### src/rtl/issue_scoreboard_pkg.sv
// Shared instruction types, register-use decode and opcode constants for the
// decode/issue scoreboard.
package types;

  typedef logic [31:0] instr_t;
  typedef logic [4:0]  rnum_t;
  typedef logic [4:0]  opcode_t;

  // Field order mirrors the instruction bit layout, so the packed struct equals the raw word.
  typedef struct packed {
    logic [6:0] funct7;
    rnum_t      rs2;
    rnum_t      rs1;
    logic [2:0] funct3;
    rnum_t      rd;
    logic [6:0] opcode;
  } instr_fields_t;

  typedef struct packed {
    logic rs1_en;
    logic rs2_en;
    logic rd_en;
  } reg_use_t;

  localparam opcode_t OPC_LOAD     = 5'b00000;
  localparam opcode_t OPC_MISC_MEM = 5'b00011;
  localparam opcode_t OPC_OP_IMM   = 5'b00100;
  localparam opcode_t OPC_AUIPC    = 5'b00101;
  localparam opcode_t OPC_STORE    = 5'b01000;
  localparam opcode_t OPC_OP       = 5'b01100;
  localparam opcode_t OPC_LUI      = 5'b01101;
  localparam opcode_t OPC_BRANCH   = 5'b11000;
  localparam opcode_t OPC_JALR     = 5'b11001;
  localparam opcode_t OPC_JAL      = 5'b11011;
  localparam opcode_t OPC_SYSTEM   = 5'b11100;

  function automatic instr_fields_t instr_fields(instr_t i);
    instr_fields_t f;
    f.funct7 = i[31:25];
    f.rs2    = i[24:20];
    f.rs1    = i[19:15];
    f.funct3 = i[14:12];
    f.rd     = i[11:7];
    f.opcode = i[6:0];
    return f;
  endfunction

  // MISC-MEM and unrecognised opcodes touch no registers.
  function automatic reg_use_t reg_use(opcode_t opc);
    reg_use_t u;
    u = '{rs1_en: 1'b0, rs2_en: 1'b0, rd_en: 1'b0};
    case (opc)
      OPC_OP:                                   u = '{rs1_en: 1'b1, rs2_en: 1'b1, rd_en: 1'b1};
      OPC_OP_IMM, OPC_LOAD, OPC_JALR, OPC_SYSTEM: u = '{rs1_en: 1'b1, rs2_en: 1'b0, rd_en: 1'b1};
      OPC_BRANCH, OPC_STORE:                    u = '{rs1_en: 1'b1, rs2_en: 1'b1, rd_en: 1'b0};
      OPC_LUI, OPC_AUIPC, OPC_JAL:              u = '{rs1_en: 1'b0, rs2_en: 1'b0, rd_en: 1'b1};
      default:                                  u = '{rs1_en: 1'b0, rs2_en: 1'b0, rd_en: 1'b0};
    endcase
    return u;
  endfunction

endpackage

### src/rtl/issue_scoreboard_counters.sv
// Per-register outstanding-write counters: one increment from issue, WB_PORTS
// decrements from writeback, saturating at zero on underflow.
module sb_counters
  import types::*;
#(
  parameter int WB_PORTS = 2,
  parameter int CNT_W    = 2
) (
  input  logic                  clk,
  input  logic                  rst_n,
  input  logic                  inc_en_i,
  input  rnum_t                 inc_rd_i,
  input  logic [WB_PORTS-1:0]   wb_valid_i,
  input  logic [WB_PORTS*5-1:0] wb_rd_i,
  output logic [31:0]           busy_o,
  output logic [31:0]           full_o,
  output logic                  underflow_o
);

  localparam int DW = $clog2(WB_PORTS + 1);
  localparam int NW = CNT_W + DW + 1;

  logic [CNT_W-1:0] cnt_q [32];
  logic [CNT_W-1:0] cnt_d [32];
  logic [DW-1:0]    ndec  [32];
  logic [NW-1:0]    up    [32];
  logic [NW-1:0]    dn    [32];
  logic [31:0]      uf;

  // x0 is hard-wired: it never counts writes and ignores writebacks.
  always_comb begin
    for (int r = 0; r < 32; r++) begin
      ndec[r] = '0;
      for (int p = 0; p < WB_PORTS; p++) begin
        if (wb_valid_i[p] && (wb_rd_i[p*5 +: 5] == r[4:0]) && (r != 0)) begin
          ndec[r] = ndec[r] + DW'(1);
        end
      end
    end
  end

  always_comb begin
    for (int r = 0; r < 32; r++) begin
      up[r]    = NW'(cnt_q[r]) + NW'(inc_en_i && (inc_rd_i == r[4:0]) && (r != 0));
      dn[r]    = NW'(ndec[r]);
      uf[r]    = dn[r] > up[r];
      cnt_d[r] = uf[r] ? '0 : CNT_W'(up[r] - dn[r]);
    end
  end

  always_comb begin
    for (int r = 0; r < 32; r++) begin
      busy_o[r] = cnt_q[r] != '0;
      full_o[r] = cnt_q[r] == '1;
    end
  end

  assign underflow_o = |uf;

  always_ff @(posedge clk or negedge rst_n) begin
    if (!rst_n) begin
      cnt_q <= '{default: '0};
    end else begin
      cnt_q <= cnt_d;
    end
  end

endmodule

### src/rtl/issue_scoreboard.sv
// Decode/issue slot: holds one instruction and offers it to execute only when
// none of its source registers has a pending write and its destination is not saturated.
module issue_scoreboard
  import types::*;
#(
  parameter int WB_PORTS = 2,
  parameter int CNT_W    = 2
) (
  input  logic                               clk,
  input  logic                               rst_n,
  input  logic                               in_valid,
  output logic                               in_ready,
  input  logic [31:0]                        in_instr,
  output logic                               out_valid,
  input  logic                               out_ready,
  output logic [31:0]                        out_instr,
  output logic [$bits(instr_fields_t)-1:0]   out_fields,
  input  logic [WB_PORTS-1:0]                wb_valid,
  input  logic [WB_PORTS*5-1:0]              wb_rd,
  input  logic                               flush,
  output logic [31:0]                        busy,
  output logic                               sb_err
);

  logic          slot_valid_q, slot_valid_d;
  instr_t        slot_instr_q, slot_instr_d;
  logic          sb_err_q, sb_err_d;

  instr_fields_t slot_fields;
  reg_use_t      use_w;
  logic          rs1_used, rs2_used, rd_used;
  logic          hazard, fire, accept;
  logic [31:0]   full;
  logic          underflow;

  assign slot_fields = instr_fields(slot_instr_q);
  assign use_w       = reg_use(slot_fields.opcode[6:2]);
  assign rs1_used    = use_w.rs1_en && (slot_fields.rs1 != '0);
  assign rs2_used    = use_w.rs2_en && (slot_fields.rs2 != '0);
  assign rd_used     = use_w.rd_en  && (slot_fields.rd  != '0);

  // Hazards look only at registered counters; a writeback releases the slot one cycle later.
  assign hazard = (rs1_used && busy[slot_fields.rs1]) ||
                  (rs2_used && busy[slot_fields.rs2]) ||
                  (rd_used  && full[slot_fields.rd]);

  assign out_valid  = slot_valid_q && !hazard && !flush;
  assign fire       = out_valid && out_ready;
  assign in_ready   = !flush && (!slot_valid_q || fire);
  assign accept     = in_valid && in_ready;

  assign out_instr  = slot_instr_q;
  assign out_fields = slot_fields;
  assign sb_err     = sb_err_q;

  sb_counters #(
    .WB_PORTS (WB_PORTS),
    .CNT_W    (CNT_W)
  ) u_counters (
    .clk         (clk),
    .rst_n       (rst_n),
    .inc_en_i    (fire && rd_used),
    .inc_rd_i    (slot_fields.rd),
    .wb_valid_i  (wb_valid),
    .wb_rd_i     (wb_rd),
    .busy_o      (busy),
    .full_o      (full),
    .underflow_o (underflow)
  );

  // Flush wins over everything; otherwise a new accept refills the slot even as it issues.
  always_comb begin
    slot_valid_d = slot_valid_q;
    slot_instr_d = slot_instr_q;
    if (flush) begin
      slot_valid_d = 1'b0;
    end else if (accept) begin
      slot_valid_d = 1'b1;
      slot_instr_d = in_instr;
    end else if (fire) begin
      slot_valid_d = 1'b0;
    end
    sb_err_d = sb_err_q | underflow;
  end

  always_ff @(posedge clk or negedge rst_n) begin
    if (!rst_n) begin
      slot_valid_q <= 1'b0;
      slot_instr_q <= '0;
      sb_err_q     <= 1'b0;
    end else begin
      slot_valid_q <= slot_valid_d;
      slot_instr_q <= slot_instr_d;
      sb_err_q     <= sb_err_d;
    end
  end

endmodule
### config.mk
export PLATFORM = ihp-sg13g2
export DESIGN_NAME = issue_scoreboard
export DESIGN_NICKNAME = d
export VERILOG_FILES = /design/src/rtl/issue_scoreboard_pkg.sv /design/src/rtl/issue_scoreboard_counters.sv /design/src/rtl/issue_scoreboard.sv
export SDC_FILE = /design/constraint.sdc
export NUM_CORES = 1
export LEC_CHECK = 0
export ABC_AREA = 1
export BUFFER_PORTS_ARGS = -buffer_cell sg13g2_buf_2
export CAP_MARGIN = 20
export CORE_UTILIZATION = 63
export CTS_CLUSTER_DIAMETER = 60
export CTS_CLUSTER_SIZE = 5
export DETAILED_ROUTE_END_ITERATION = 16
export PLACE_DENSITY = 0.88
export SKIP_LAST_GASP = 1
export SYNTH_ARGS = -nofsm -noshare
export SYNTH_HDL_FRONTEND = slang
export SYNTH_SLANG_ARGS = --single-unit
### constraint.sdc
create_clock -name clk -period 6.6 [get_ports clk]
set_clock_uncertainty 0.15 [all_clocks]
set_input_delay 1.32 -clock clk [delete_from_list [all_inputs] [get_ports clk]]
set_output_delay 1.32 -clock clk [all_outputs]
set_load 0.02 [all_outputs]
Yosys cells after proc, flatten, opt, wreduce, memory -nomap -nowiden
Memory sizes are Yosys's and may differ from the RTL's.
Cells that the tools add are included.
{"block": "totals", "reg_bits": 96, "latchBits": 0, "ram_bits": 0, "romBits": 96, "input_bits": 49, "output_inout_bits": 99, "memories": 1}
{"memory": "(name not given)", "words": 32, "width": 3, "rd": 1, "rd_clocked_by_memory_dff": 0, "write_ports": 0, "line": "issue_scoreboard_pkg.sv:52", "source": "case (opc)"}
{"block": "op_classes", "addsub": 93, "n_mul": 0, "div": 0, "n_lt_le_gt_ge": 34, "n_eq_ne": 124, "shifts": 0, "muxes": 102, "bitwise": 2, "reduce_logical": 148}
{"cell": "$eq 5x5->1 const B", "count": 48}
{"cell": "$mux 2", "count": 62}
{"cell": "$eq 5x4->1 const B", "count": 24}
{"cell": "$logic_and 1x1->1", "count": 105}
{"cell": "$add 2x1->3", "count": 31}
{"cell": "$gt 2x3->1", "count": 31}
{"cell": "$add 2x1->2 const B", "count": 31}
{"cell": "$eq 2x2->1 const B", "count": 31}
{"cell": "$reduce_bool 2->1", "count": 31}
{"cell": "$sub 2x2->2", "count": 31}
{"cell": "$eq 5x3->1 const B", "count": 12}
{"cell": "$mux 1", "count": 37}
{"cell": "$reduce_or 31->1", "count": 1}
{"cell": "$eq 5x2->1 const B", "count": 6}
{"cell": "$lt 5x6->1 const B", "count": 3}
{"cell": "$bmux 1 s5", "count": 3}
{"cell": "$eq 5x1->1 const B", "count": 3}
{"cell": "$reduce_bool 5->1", "count": 3}
{"cell": "$logic_not 1->1", "count": 3}
{"cell": "$logic_or 1x1->1", "count": 3}
{"cell": "$reduce_bool 3->1", "count": 1}
{"cell": "$reduce_and 2->1", "count": 1}
{"cell": "$not 1->1", "count": 1}
{"cell": "$or 1x1->1", "count": 1}

Depth between registers and ports, before layout
Gate-level depths: netlist of run 1.
{"block": "logic_depth", "word_depth": 16, "ltp_mapped": 29}

Hierarchy
From an unflattened synthesis of run 1, not the netlist that was laid out.
{"block": "hier_totals", "hier_cells": 1617, "area_unflattened_um2": 17824.3}
{"mod": "sb_counters", "n_inst": 1, "cells_per_inst": 1158, "area_each_um2": 12658.7, "seq_area_each_um2": 3037.3}
{"mod": "issue_scoreboard", "n_inst": 1, "cells_per_inst": 459, "area_each_um2": 5165.6, "seq_area_each_um2": 1665.6}

Least setup slack after synthesis of run 1
Ideal clock, no wire load.
{"block": "synth_path", "path_type": "in2out", "from": "input port flush", "to": "output port in_ready", "arrival_time_ns": 1.817, "path_slack_ns": 3.313, "path_stages": 5, "n_path_buf": 1, "path_cell_list": "nor2b_1 -> nor2b_2 -> nand3_1 -> buf_4 -> a21oi_1"}
{"block": "synth_between", "elab_chain_len": 5}
{"element": "start, declared", "line": "issue_scoreboard.sv:20", "source": "input logic flush,"}
{"element": "$logic_not 1->1 (*)", "line": "issue_scoreboard.sv:47, issue_scoreboard.sv:49"}
{"element": "$logic_and 1x1->1", "line": "issue_scoreboard.sv:47", "source": "assign out_valid = slot_valid_q && !hazard && !flush;"}
{"element": "$logic_and 1x1->1", "line": "issue_scoreboard.sv:48", "source": "assign fire = out_valid && out_ready;"}
{"element": "$logic_or 1x1->1", "line": "issue_scoreboard.sv:49", "source": "assign in_ready = !flush && (!slot_valid_q || fire);"}
{"element": "$logic_and 1x1->1 (*)", "line": "issue_scoreboard.sv:49"}
{"element": "end, declared", "line": "issue_scoreboard.sv:12", "source": "output logic in_ready,"}
Mark *: on every way between the ends. The rest lies on a longest branch, timed or not.

Final worst setup path of run 1
Ends and elaborated chain as after synthesis.

==> results of run 1 <==
[cells by family after synthesis]
logic type | count (synthesis) | share of synthesized area
multiplexers | 17 | 0.0217
XOR/XNOR | 31 | 0.0317
AO/OA/AOI/OAI | 101 | 0.0773
AND/OR/NAND/NOR | 738 | 0.442
buffers and inverters | 167 | 0.0960
other | 1 | 0.000511
flip-flops | 96 | 0.331
[worst max-delay path by stage]
stage                     slack (ns)  cells after the start       end
after floorplan                 3.31                      5  in_ready
after global placement          3.03                     17    sb_err
after detailed placement        2.90                     17    sb_err
after CTS                       3.01                     13  in_ready
after global routing            2.72                     25    sb_err
final                           2.99                      6  in_ready
[worst reg2reg max path, stage delays in order, from the launching register on]
cell and delay, ns:
dfrbpq_1 0.29, inv_4 0.07, nand2_2 0.09, buf_1 0.20
nor3_1 0.08, nor2_1 0.11, a21oi_1 0.10, nor2_1 0.07
nand3_1 0.07, nor2b_1 0.10, nor2_2 0.08, nand3_1 0.26
nor3_2 0.21, buf_1 0.21, buf_1 0.19, buf_1 0.21
buf_1 0.20, nand3_1 0.18, a21o_1 0.17, nand2_1 0.06
nand2_1 0.05, nor2_1 0.07, nand2_2 0.06, nor2_2 0.06
nand2_2 0.05
[power breakdown]
group | switching, uW | internal [uW]
Clock | 181 | 363
Sequential | 90.0 | 1050
Combinational | 605 | 321
Total | 876 | 1740
[metrics by stage]
step | hold WS [ns] | instance area, um^2
3_3_place_gp | 0.168 | 15100
6_report | 0.181 | 15900
4_1_cts | 0.187 | 15900
5_1_grt | 0.197 | 15900
2_1_floorplan | 0.148 | 14200
3_5_place_dp | 0.175 | 15100
[state kept, by name, indices dropped and copies added (netlist names)]
signal,cells
out_fields,32
sb_err,1
slot_valid_q,1
u_counters.cnt_q,62
[layout make-up]
class                      instances  area, um^2
fill                            1072        6200
inverter                         105         640
tie                                1        7.26
sequential                        96        4700
clock buffer                      17         749
multi-input combinational        887        8140
timing repair buffer             189        1640
[layer usage]
metal | up-vias | share of wire | track usage
Metal1 | 4063 | - | -
Metal2 | 3772 | 0.47 | 0.331
Metal3 | 425 | 0.46 | 0.216
Metal4 | 6 | 0.073 | 0.00380
Metal5 | - | 0.00043 | 0
[layout by cell type (no fill, tap or decap), drive strengths merged, types with 33 or more instances in the layout]
| cell | count |
|---|---|
| nand2 | 316 |
| buf | 206 |
| nor2 | 129 |
| nand3 | 116 |
| inv | 105 |
| dfrbpq | 96 |
| nor3 | 67 |
| nor2b | 40 |
| a22oi | 33 |
| and2 | 33 |
==> impl_metrics.csv, run 1 <==
group,metric,value,unit
placement,post-place-ws,2.90,ns
setup_path,endpoint_kind,"output pin",
worst_hold_path,hold_path_class,"flip-flop to flip-flop",
sta,rsz0062_at_grt,"no",
grt,antenna_found_initial,0,
synth,synth_cells,1151,
worst_hold_path,min_to,"out_fields[26]",
routing,via_per_inst,6.38,
floorplan,taps,0,
pwr,cellPowerDensity,164,mW/mm^2
sta,finalWorstSetupSlack,2.99,ns
synth,yosysSeqAreaShare,0.331,
synth,yosys.cell_types.count,34,
synth,yosys-top-cells-area,"dfrbpq_1 33%, nand2_1 13%, nand3_1 7.4%",
routing,dr.pass1.iters,5,
sta,fmax,277,MHz
worst_hold_path,hold_start,"out_fields[26]",
synth,ys_warn_count,1,
worst_hold_path,min_path_cells,1,
sta,min_period,3.61,ns
placement,hpwl,28300,um
sta,maxSlewHeadroom,0.883,
sta,layout_worst_path_cycle_share,0.548,
final_layout,drive_gt1_frac,0.204,
clocking,h-tree-depth,4,
synth,synth-seq-cells,96,
grt,track_usage,0.135,
floorplan,initial_utilization,0.644,
placement,gp_congestion,0.543,
clocking,cts_root_buf,"buf_8",
sta,setup_viol,0,
clocking,clockBufferDepth,2,
routing,wl_metal4,2540,um
synth,yosys.area.top_type_share,0.331,
floorplan,die_w,185,um
setup_path,cp_cell_sequence,"buf_2 -> nor2b_1 -> nor2b_2 -> nand3_1 -> a21oi_1 -> buf_2",
routing,metal2Wirelength,16200,um
routing,num_vias,8266,
grt,grt_pass1_wl,52400,um
routing,dr_wl_metal3,16000,um
run_status,violations,"max-fanout violations",
setup_path,crit_buf_inv,2,
clocking,hold_buffers,0,
floorplan,die_y,185,um
sta,drv_fanout,1,
floorplan,fp.coreArea,0.0221,mm^2
final_layout,area_growth,11.7,%
setup_path,path_max_fanout,5,
sta,worst_pin_slew,0.293,ns
setup_path,critPathSlowestCell,"nand3_1",
sta,final_hold_viol_count,0,
final_layout,finish.utilization,0.719,
sta,tns,0,ns
pwr,p_leak,0.484,uW
synth,ys_dominant_reg_cell,"dfrbpq_1",
final_layout,n_antenna_cell,0,
clocking,cts_tree,"done",
setup_path,startpoint_type,"input pin",
clocking,cts_made_buffers,17,
routing,antenna_left,0,
pwr,ir_drop,4070,uV
synth,syn_nets,1200,
sta,drv_slew,0,
job,drv_cap,0,
setup_path,cp-startpoint,"flush",
setup_path,cpPeakStageDelay,0.26,ns
synth,synth_common_cells,"260 x nand2_1, 116 x nand3_1, 113 x nor2_1",
floorplan,ios,148,
setup_path,worst_ep_required_time,5.13,ns
setup_path,r2r_end,"sb_err",
floorplan,rows,39,
setup_path,worst-r2r-cell-count,24,
clocking,postCtsResizedCells,0,
synth,synth.most_common_cell,"nand2_1",
placement,place_inst,1278,
pwr,totalPowerFinal,2610,uW
clocking,cts_sinks,96,
routing,first_iter_violations,778,
floorplan,dieArea,0.0343,mm^2
setup_path,path_delay_family,"simple AND/OR/NAND/NOR gates",
routing,wire_per_inst,26.9,um
setup_path,reg2reg_from,"out_fields[7]",
routing,route.detailed.drc,0,
synth,synth_area_per_cell,12.4,um^2
run_status,status,"complete, but fails checks",
final_layout,fin_nets,1346,
setup_path,arrival,2.14,ns
final_layout,final_cells,1295,
grt,grt_pass1_vias,7789,
clocking,clock_latency,0.31,ns
synth,yosysTopAreaCell,"dfrbpq_1",
setup_path,path_common_cell,"buf_2",
clocking,post-cts-setup-buffers,0,
grt,grt_max_degree,17,
synth,syn_area,0.0142,mm^2
setup_path,r2r_slack,3.10,ns
placement,io_buffers,146,
routing,routed_wl,34800,um
setup_path,criticalPathCategory,"input pin to output pin",
clocking,path_clk_slew,0.03,ns
grt,gr-total-overflow,0,
(Power assumes the default switching activity.)
==> run 2, diff against run 1 <==
Settings changed: CORE_UTILIZATION 63 to 59, PLACE_DENSITY 0.88 to 0.83.
Clock period 6.6 ns to 3.8 ns, I/O delays scaled along.
==> impl_metrics.csv, run 2 (synthesis gave the netlist of run 1 again) <==
group,metric,value,unit
run_status,status,"complete, but fails checks",
run_status,violations,"max-fanout violations",
floorplan,ios,148,
routing,wl_metal4,2580,um
setup_path,critPathSlowestCell,"dfrbpq_1",
routing,wire_per_inst,27.3,um
final_layout,layout.cells.most_common,"nand2_1",
pwr,ir_drop,6100,uV
clocking,clockBufferDepth,2,
final_layout,finish.utilization,0.680,
setup_path,cp_cell_sequence,"buf_1 -> inv_4 -> buf_1 -> nor2_1 -> nor3_1 -> nor2_1 -> nor2_1 -> nor2_2 -> nand2_1 -> nand2_1 -> nor2b_1 -> nor2_2 -> nand3_1 -> nor3_2 -> buf_1 -> buf_1 -> nand3_1 -> a21o_1 -> nand2_2 -> nand2_2 -> nor2_2 -> nand2_2 -> nor2_2 -> nand2_2",
pwr,cellPowerDensity,285,mW/mm^2
clocking,cts_tree,"done",
final_layout,fin_nets,1349,
job,drv_cap,0,
sta,final_hold_viol_count,0,
sta,drv_slew,0,
routing,num_vias,8104,
placement,hpwl,29600,um
clocking,cts_made_buffers,17,
sta,fmax,331,MHz
setup_path,cpPeakStageDelay,0.26,ns
routing,dr.pass1.iters,5,
floorplan,rows,40,
setup_path,reg2reg_from,"out_fields[15]",
final_layout,n_antenna_cell,0,
clocking,hold_buffers,0,
sta,layout_worst_path_cycle_share,0.796,
routing,route.detailed.drc,0,
grt,grt_pass1_vias,7761,
placement,io_buffers,146,
final_layout,nFillCells,1223,
grt,grt_pass1_wl,53500,um
floorplan,fp.coreArea,0.0234,mm^2
setup_path,endpoint_kind,"flip-flop",
worst_hold_path,hold_path_class,"flip-flop to flip-flop",
setup_path,r2r_slack,0.78,ns
sta,setup_viol,0,
grt,grt_use_metal2,0.313,
grt,busiest_layer,"Metal2",
routing,antenna_left,0,
grt,gr-total-overflow,0,
floorplan,initial_utilization,0.608,
setup_path,criticalPathCategory,"flip-flop to flip-flop",
clocking,cts_root_buf,"buf_8",
setup_path,startpoint_type,"flip-flop",
final_layout,max_flop_register,"u_counters.cnt_q",
floorplan,taps,0,
clocking,clock_latency,0.30,ns
routing,via_per_inst,6.24,
sta,maxSlewHeadroom,0.874,
pwr,totalPowerFinal,4540,uW
final_layout,area_growth,11.8,%
final_layout,largest_register_ffs,62,
sta,tns,0,ns
floorplan,die_y,190,um
grt,track_usage,0.132,
clocking,post-cts-setup-buffers,0,
worst_hold_path,hold_start,"out_fields[31]",
floorplan,die_w,190,um
pwr,p_leak,0.555,uW
routing,routed_wl,35500,um
floorplan,dieArea,0.0362,mm^2
setup_path,cp-startpoint,"out_fields[15]",
final_layout,drive_gt1_frac,0.203,
setup_path,arrival,3.06,ns
clocking,cts_sinks,96,
clocking,postCtsResizedCells,0,
sta,holdWs,0.184,ns
grt,metal3_usage,0.216,
placement,gp_congestion,0.576,
grt,grt_max_degree,17,
setup_path,worst_ep_required_time,3.83,ns
sta,rsz0062_at_grt,"no",
sta,min_period,3.02,ns
clocking,h-tree-depth,4,
final_layout,mostFrequentLayoutCells,"260 x nand2_1, 146 x buf_2, 116 x nand3_1, 113 x nor2_1, 96 x dfrbpq_1",
setup_path,path_max_fanout,7,
grt,grt.metal4_usage,0.00862,
routing,dr_wl_metal3,16400,um
clocking,path_clk_slew,0.03,ns
grt,antenna_found_initial,0,
routing,metal2Wirelength,16400,um
sta,worst_pin_slew,0.316,ns
sta,drv_fanout,1,
routing,first_iter_violations,670,
==> run 2: cell types whose count changed in the layout (fill, tap and decap cells not counted), sizes merged <==
cell	previous run	this run
buf	206	209
==> run 2: cell type report <==
type / count / area [um^2] / area share
inverter: 105 / 640 / 0.0403
multi-input combinational: 887 / 8140 / 0.512
tie: 1 / 7.26 / 0.000456
clock buffer: 17 / 749 / 0.0471
sequential: 96 / 4700 / 0.296
timing repair buffer: 192 / 1660 / 0.104
==> run 2: stage by stage <==
step	instance area, um^2	instances	setup WS (ns)
CTS	15900	1298	0.792
global placement	15200	1281	0.927
detailed placement	15200	1281	0.831
finish	15900	1298	0.777
global route	15900	1298	0.460
floorplan	14200	1151	1.57
==> run 2: worst paths after layout <==
check / to / depth (start not counted)
max: sb_err / 24
min: out_fields[31] / 1
max reg2reg: sb_err / 24
min reg2reg: out_fields[31] / 1
max in group asynchronous: u_counters.cnt_q[26] / 4
min in group asynchronous: u_counters.cnt_q[5] / 1
==> run 2: per-layer routing <==
metal,share of wire,vias up
Metal1,-,4064
Metal2,0.46,3650
Metal3,0.46,377
Metal4,0.073,13
Metal5,0.0028,-
==> run 2: critical path: cells and delay by family (launching register included) <==
| kind | cells | cell delay (ns) |
|---|---|---|
| flip-flops | 1 | 0.26 |
| AND/OR/NAND/NOR | 18 | 1.48 |
| buffers and inverters | 5 | 0.82 |
| AO/OA/AOI/OAI | 1 | 0.19 |
==> run 2: power breakdown <==
group / internal [uW] / switching (uW) / total, uW
Sequential: 1830 / 157 / 1980
Clock: 630 / 314 / 945
Combinational: 557 / 1050 / 1610
==> run 3, diff against run 2 <==
Settings changed: CORE_UTILIZATION 59 to 53, PLACE_DENSITY 0.83 to 0.79.
Clock period 3.8 ns to 2.45 ns, I/O delays scaled along.
==> impl_metrics.csv, run 3 (synthesis gave the netlist of run 1 again) <==
group,metric,value,unit
sta,maxSlewHeadroom,0.873,
setup_path,criticalPathCategory,"flip-flop to flip-flop",
worst_hold_path,hold_path_class,"flip-flop to flip-flop",
setup_path,endpoint_kind,"flip-flop",
grt,gr-total-overflow,0,
sta,layout_worst_path_cycle_share,1.02,
setup_path,worst-r2r-cell-count,24,
clocking,clock_latency,0.30,ns
setup_path,reg2reg_from,"out_fields[7]",
placement,gp_congestion,0.570,
sta,tns,-0.0562,ns
pwr,ir_drop,15900,uV
clocking,clockBufferDepth,2,
routing,route.detailed.drc,0,
pwr,cellPowerDensity,426,mW/mm^2
clocking,h-tree-depth,4,
pwr,p_leak,0.656,uW
routing,antenna_left,0,
worst_hold_path,hold_start,"out_fields[28]",
sta,drv_slew,0,
final_layout,mostFrequentLayoutCells,"228 x nand2_1, 162 x buf_2, 116 x nand3_1, 104 x nor2_1, 100 x buf_1",
setup_path,critPathSlowestCell,"dfrbpq_2",
grt,antenna_found_initial,0,
placement,hpwl,30600,um
floorplan,die_w,199,um
grt,grt_pass1_wl,56700,um
run_status,violations,"max-fanout violations, negative setup slack",
grt,grt_max_degree,17,
setup_path,arrival,2.54,ns
final_layout,layout.cells.most_common,"nand2_1",
final_layout,drive_gt1_frac,0.253,
floorplan,rows,42,
setup_path,r2r_end,"sb_err",
clocking,path_clk_slew,0.03,ns
routing,dr.pass1.iters,5,
sta,drv_fanout,1,
sta,min_period,2.51,ns
setup_path,crit_buf_inv,5,
routing,wire_per_inst,28.0,um
final_layout,fin_nets,1436,
floorplan,ios,148,
sta,setup_viol,1,
setup_path,r2r_slack,-0.06,ns
clocking,cts_made_buffers,17,
placement,io_buffers,146,
grt,grt_pass1_vias,8166,
sta,rsz0062_at_grt,"yes",
setup_path,worst_ep_required_time,2.49,ns
setup_path,startpoint_type,"flip-flop",
grt,track_usage,0.126,
sta,fmax,399,MHz
final_layout,largest_register_ffs,62,
placement,post-place-ws,-0.326,ns
clocking,cts_tree,"done",
floorplan,die_y,199,um
routing,first_iter_violations,799,
clocking,hold_buffers,0,
final_layout,max_flop_register,"u_counters.cnt_q",
job,drv_cap,0,
routing,num_vias,8684,
routing,routed_wl,38800,um
setup_path,path_max_fanout,8,
sta,final_hold_viol_count,0,
sta,worst_pin_slew,0.317,ns
floorplan,dieArea,0.0395,mm^2
floorplan,initial_utilization,0.549,
routing,via_per_inst,6.27,
worst_hold_path,min_path_cells,1,
floorplan,taps,0,
final_layout,area_growth,19.7,%
sta,finalWorstSetupSlack,-0.0562,ns
setup_path,path_delay_family,"simple AND/OR/NAND/NOR gates",
setup_path,cpPeakStageDelay,0.22,ns
setup_path,cp_cell_sequence,"inv_4 -> nand2_2 -> buf_1 -> nor3_1 -> nor2_2 -> nand3_1 -> nand2_1 -> nand3_1 -> nand2_1 -> nor2b_2 -> nor2_2 -> nand3_1 -> buf_4 -> nor3_2 -> buf_8 -> buf_8 -> nand3_1 -> a21o_1 -> nand2_2 -> nand2_2 -> nor2_2 -> nand2_2 -> nor2_2 -> nand2_2",
floorplan,fp.coreArea,0.0259,mm^2
clocking,cts_root_buf,"buf_8",
clocking,cts_sinks,96,
setup_path,path_common_cell,"nand2_2",
final_layout,n_antenna_cell,0,
run_status,status,"complete, but fails checks",
worst_hold_path,min_to,"out_fields[28]",
==> run 3: cell count changes in the layout (fill, tap and decap cells not counted), sizes merged <==
cell	before	now
buf	209	296
==> run 3: what timing repair did <==
action	4_1_cts	5_1_grt
cloned	0	0
resized for setup	16	56
endpoints found under the setup margin	37	35
pin swaps	8	35
setup buffers	23	36
==> run 3: power by group <==
group,internal [uW],switching [uW],total (uW)
Combinational,959,1730,2690
Sequential,2840,243,3080
Clock,978,496,1470
Total,4770,2470,7240
==> run 3: worst max path at each step <==
stage	endpoint	from	slack, ns	cells after the start
after global placement	sb_err	out_fields[7]	-0.28	22
final	sb_err	out_fields[7]	-0.06	24
after detailed placement	sb_err	out_fields[7]	-0.33	22
after floorplan	sb_err	out_fields[20]	0.22	22
after global routing	sb_err	out_fields[8]	-0.25	27
after CTS	sb_err	out_fields[8]	-0.06	25
==> run 3: through the flow <==
step           total power, uW  utilization  instance area, um^2  hold WS (ns)  std cells
6_report                  7240        0.657                17000         0.185       1385
5_1_grt                   7600        0.657                17000         0.157       1385
4_1_cts                   7150        0.640                16600         0.157       1356
3_5_place_dp              5630        0.602                15600         0.173       1316
3_3_place_gp              5580        0.602                15600         0.159       1316
2_1_floorplan             4720            -                14200         0.148       1151
==> run 3: layer usage <==
layer	vias to the layer above	GRT usage	routed length (um)
Metal1	4253	-	-
Metal2	3978	0.303	18100
Metal3	446	0.209	17800
Metal4	7	0.00146	2780
Metal5	-	0	72
==> run 3: layout make-up <==
class | count | area (um^2)
clock buffers | 17 | 749
repair buffers | 279 | 2570
fillers | 1411 | 8900
inverters | 105 | 640
tie cells | 1 | 7.26
multi-input cells | 887 | 8330
flip-flops and latches | 96 | 4710
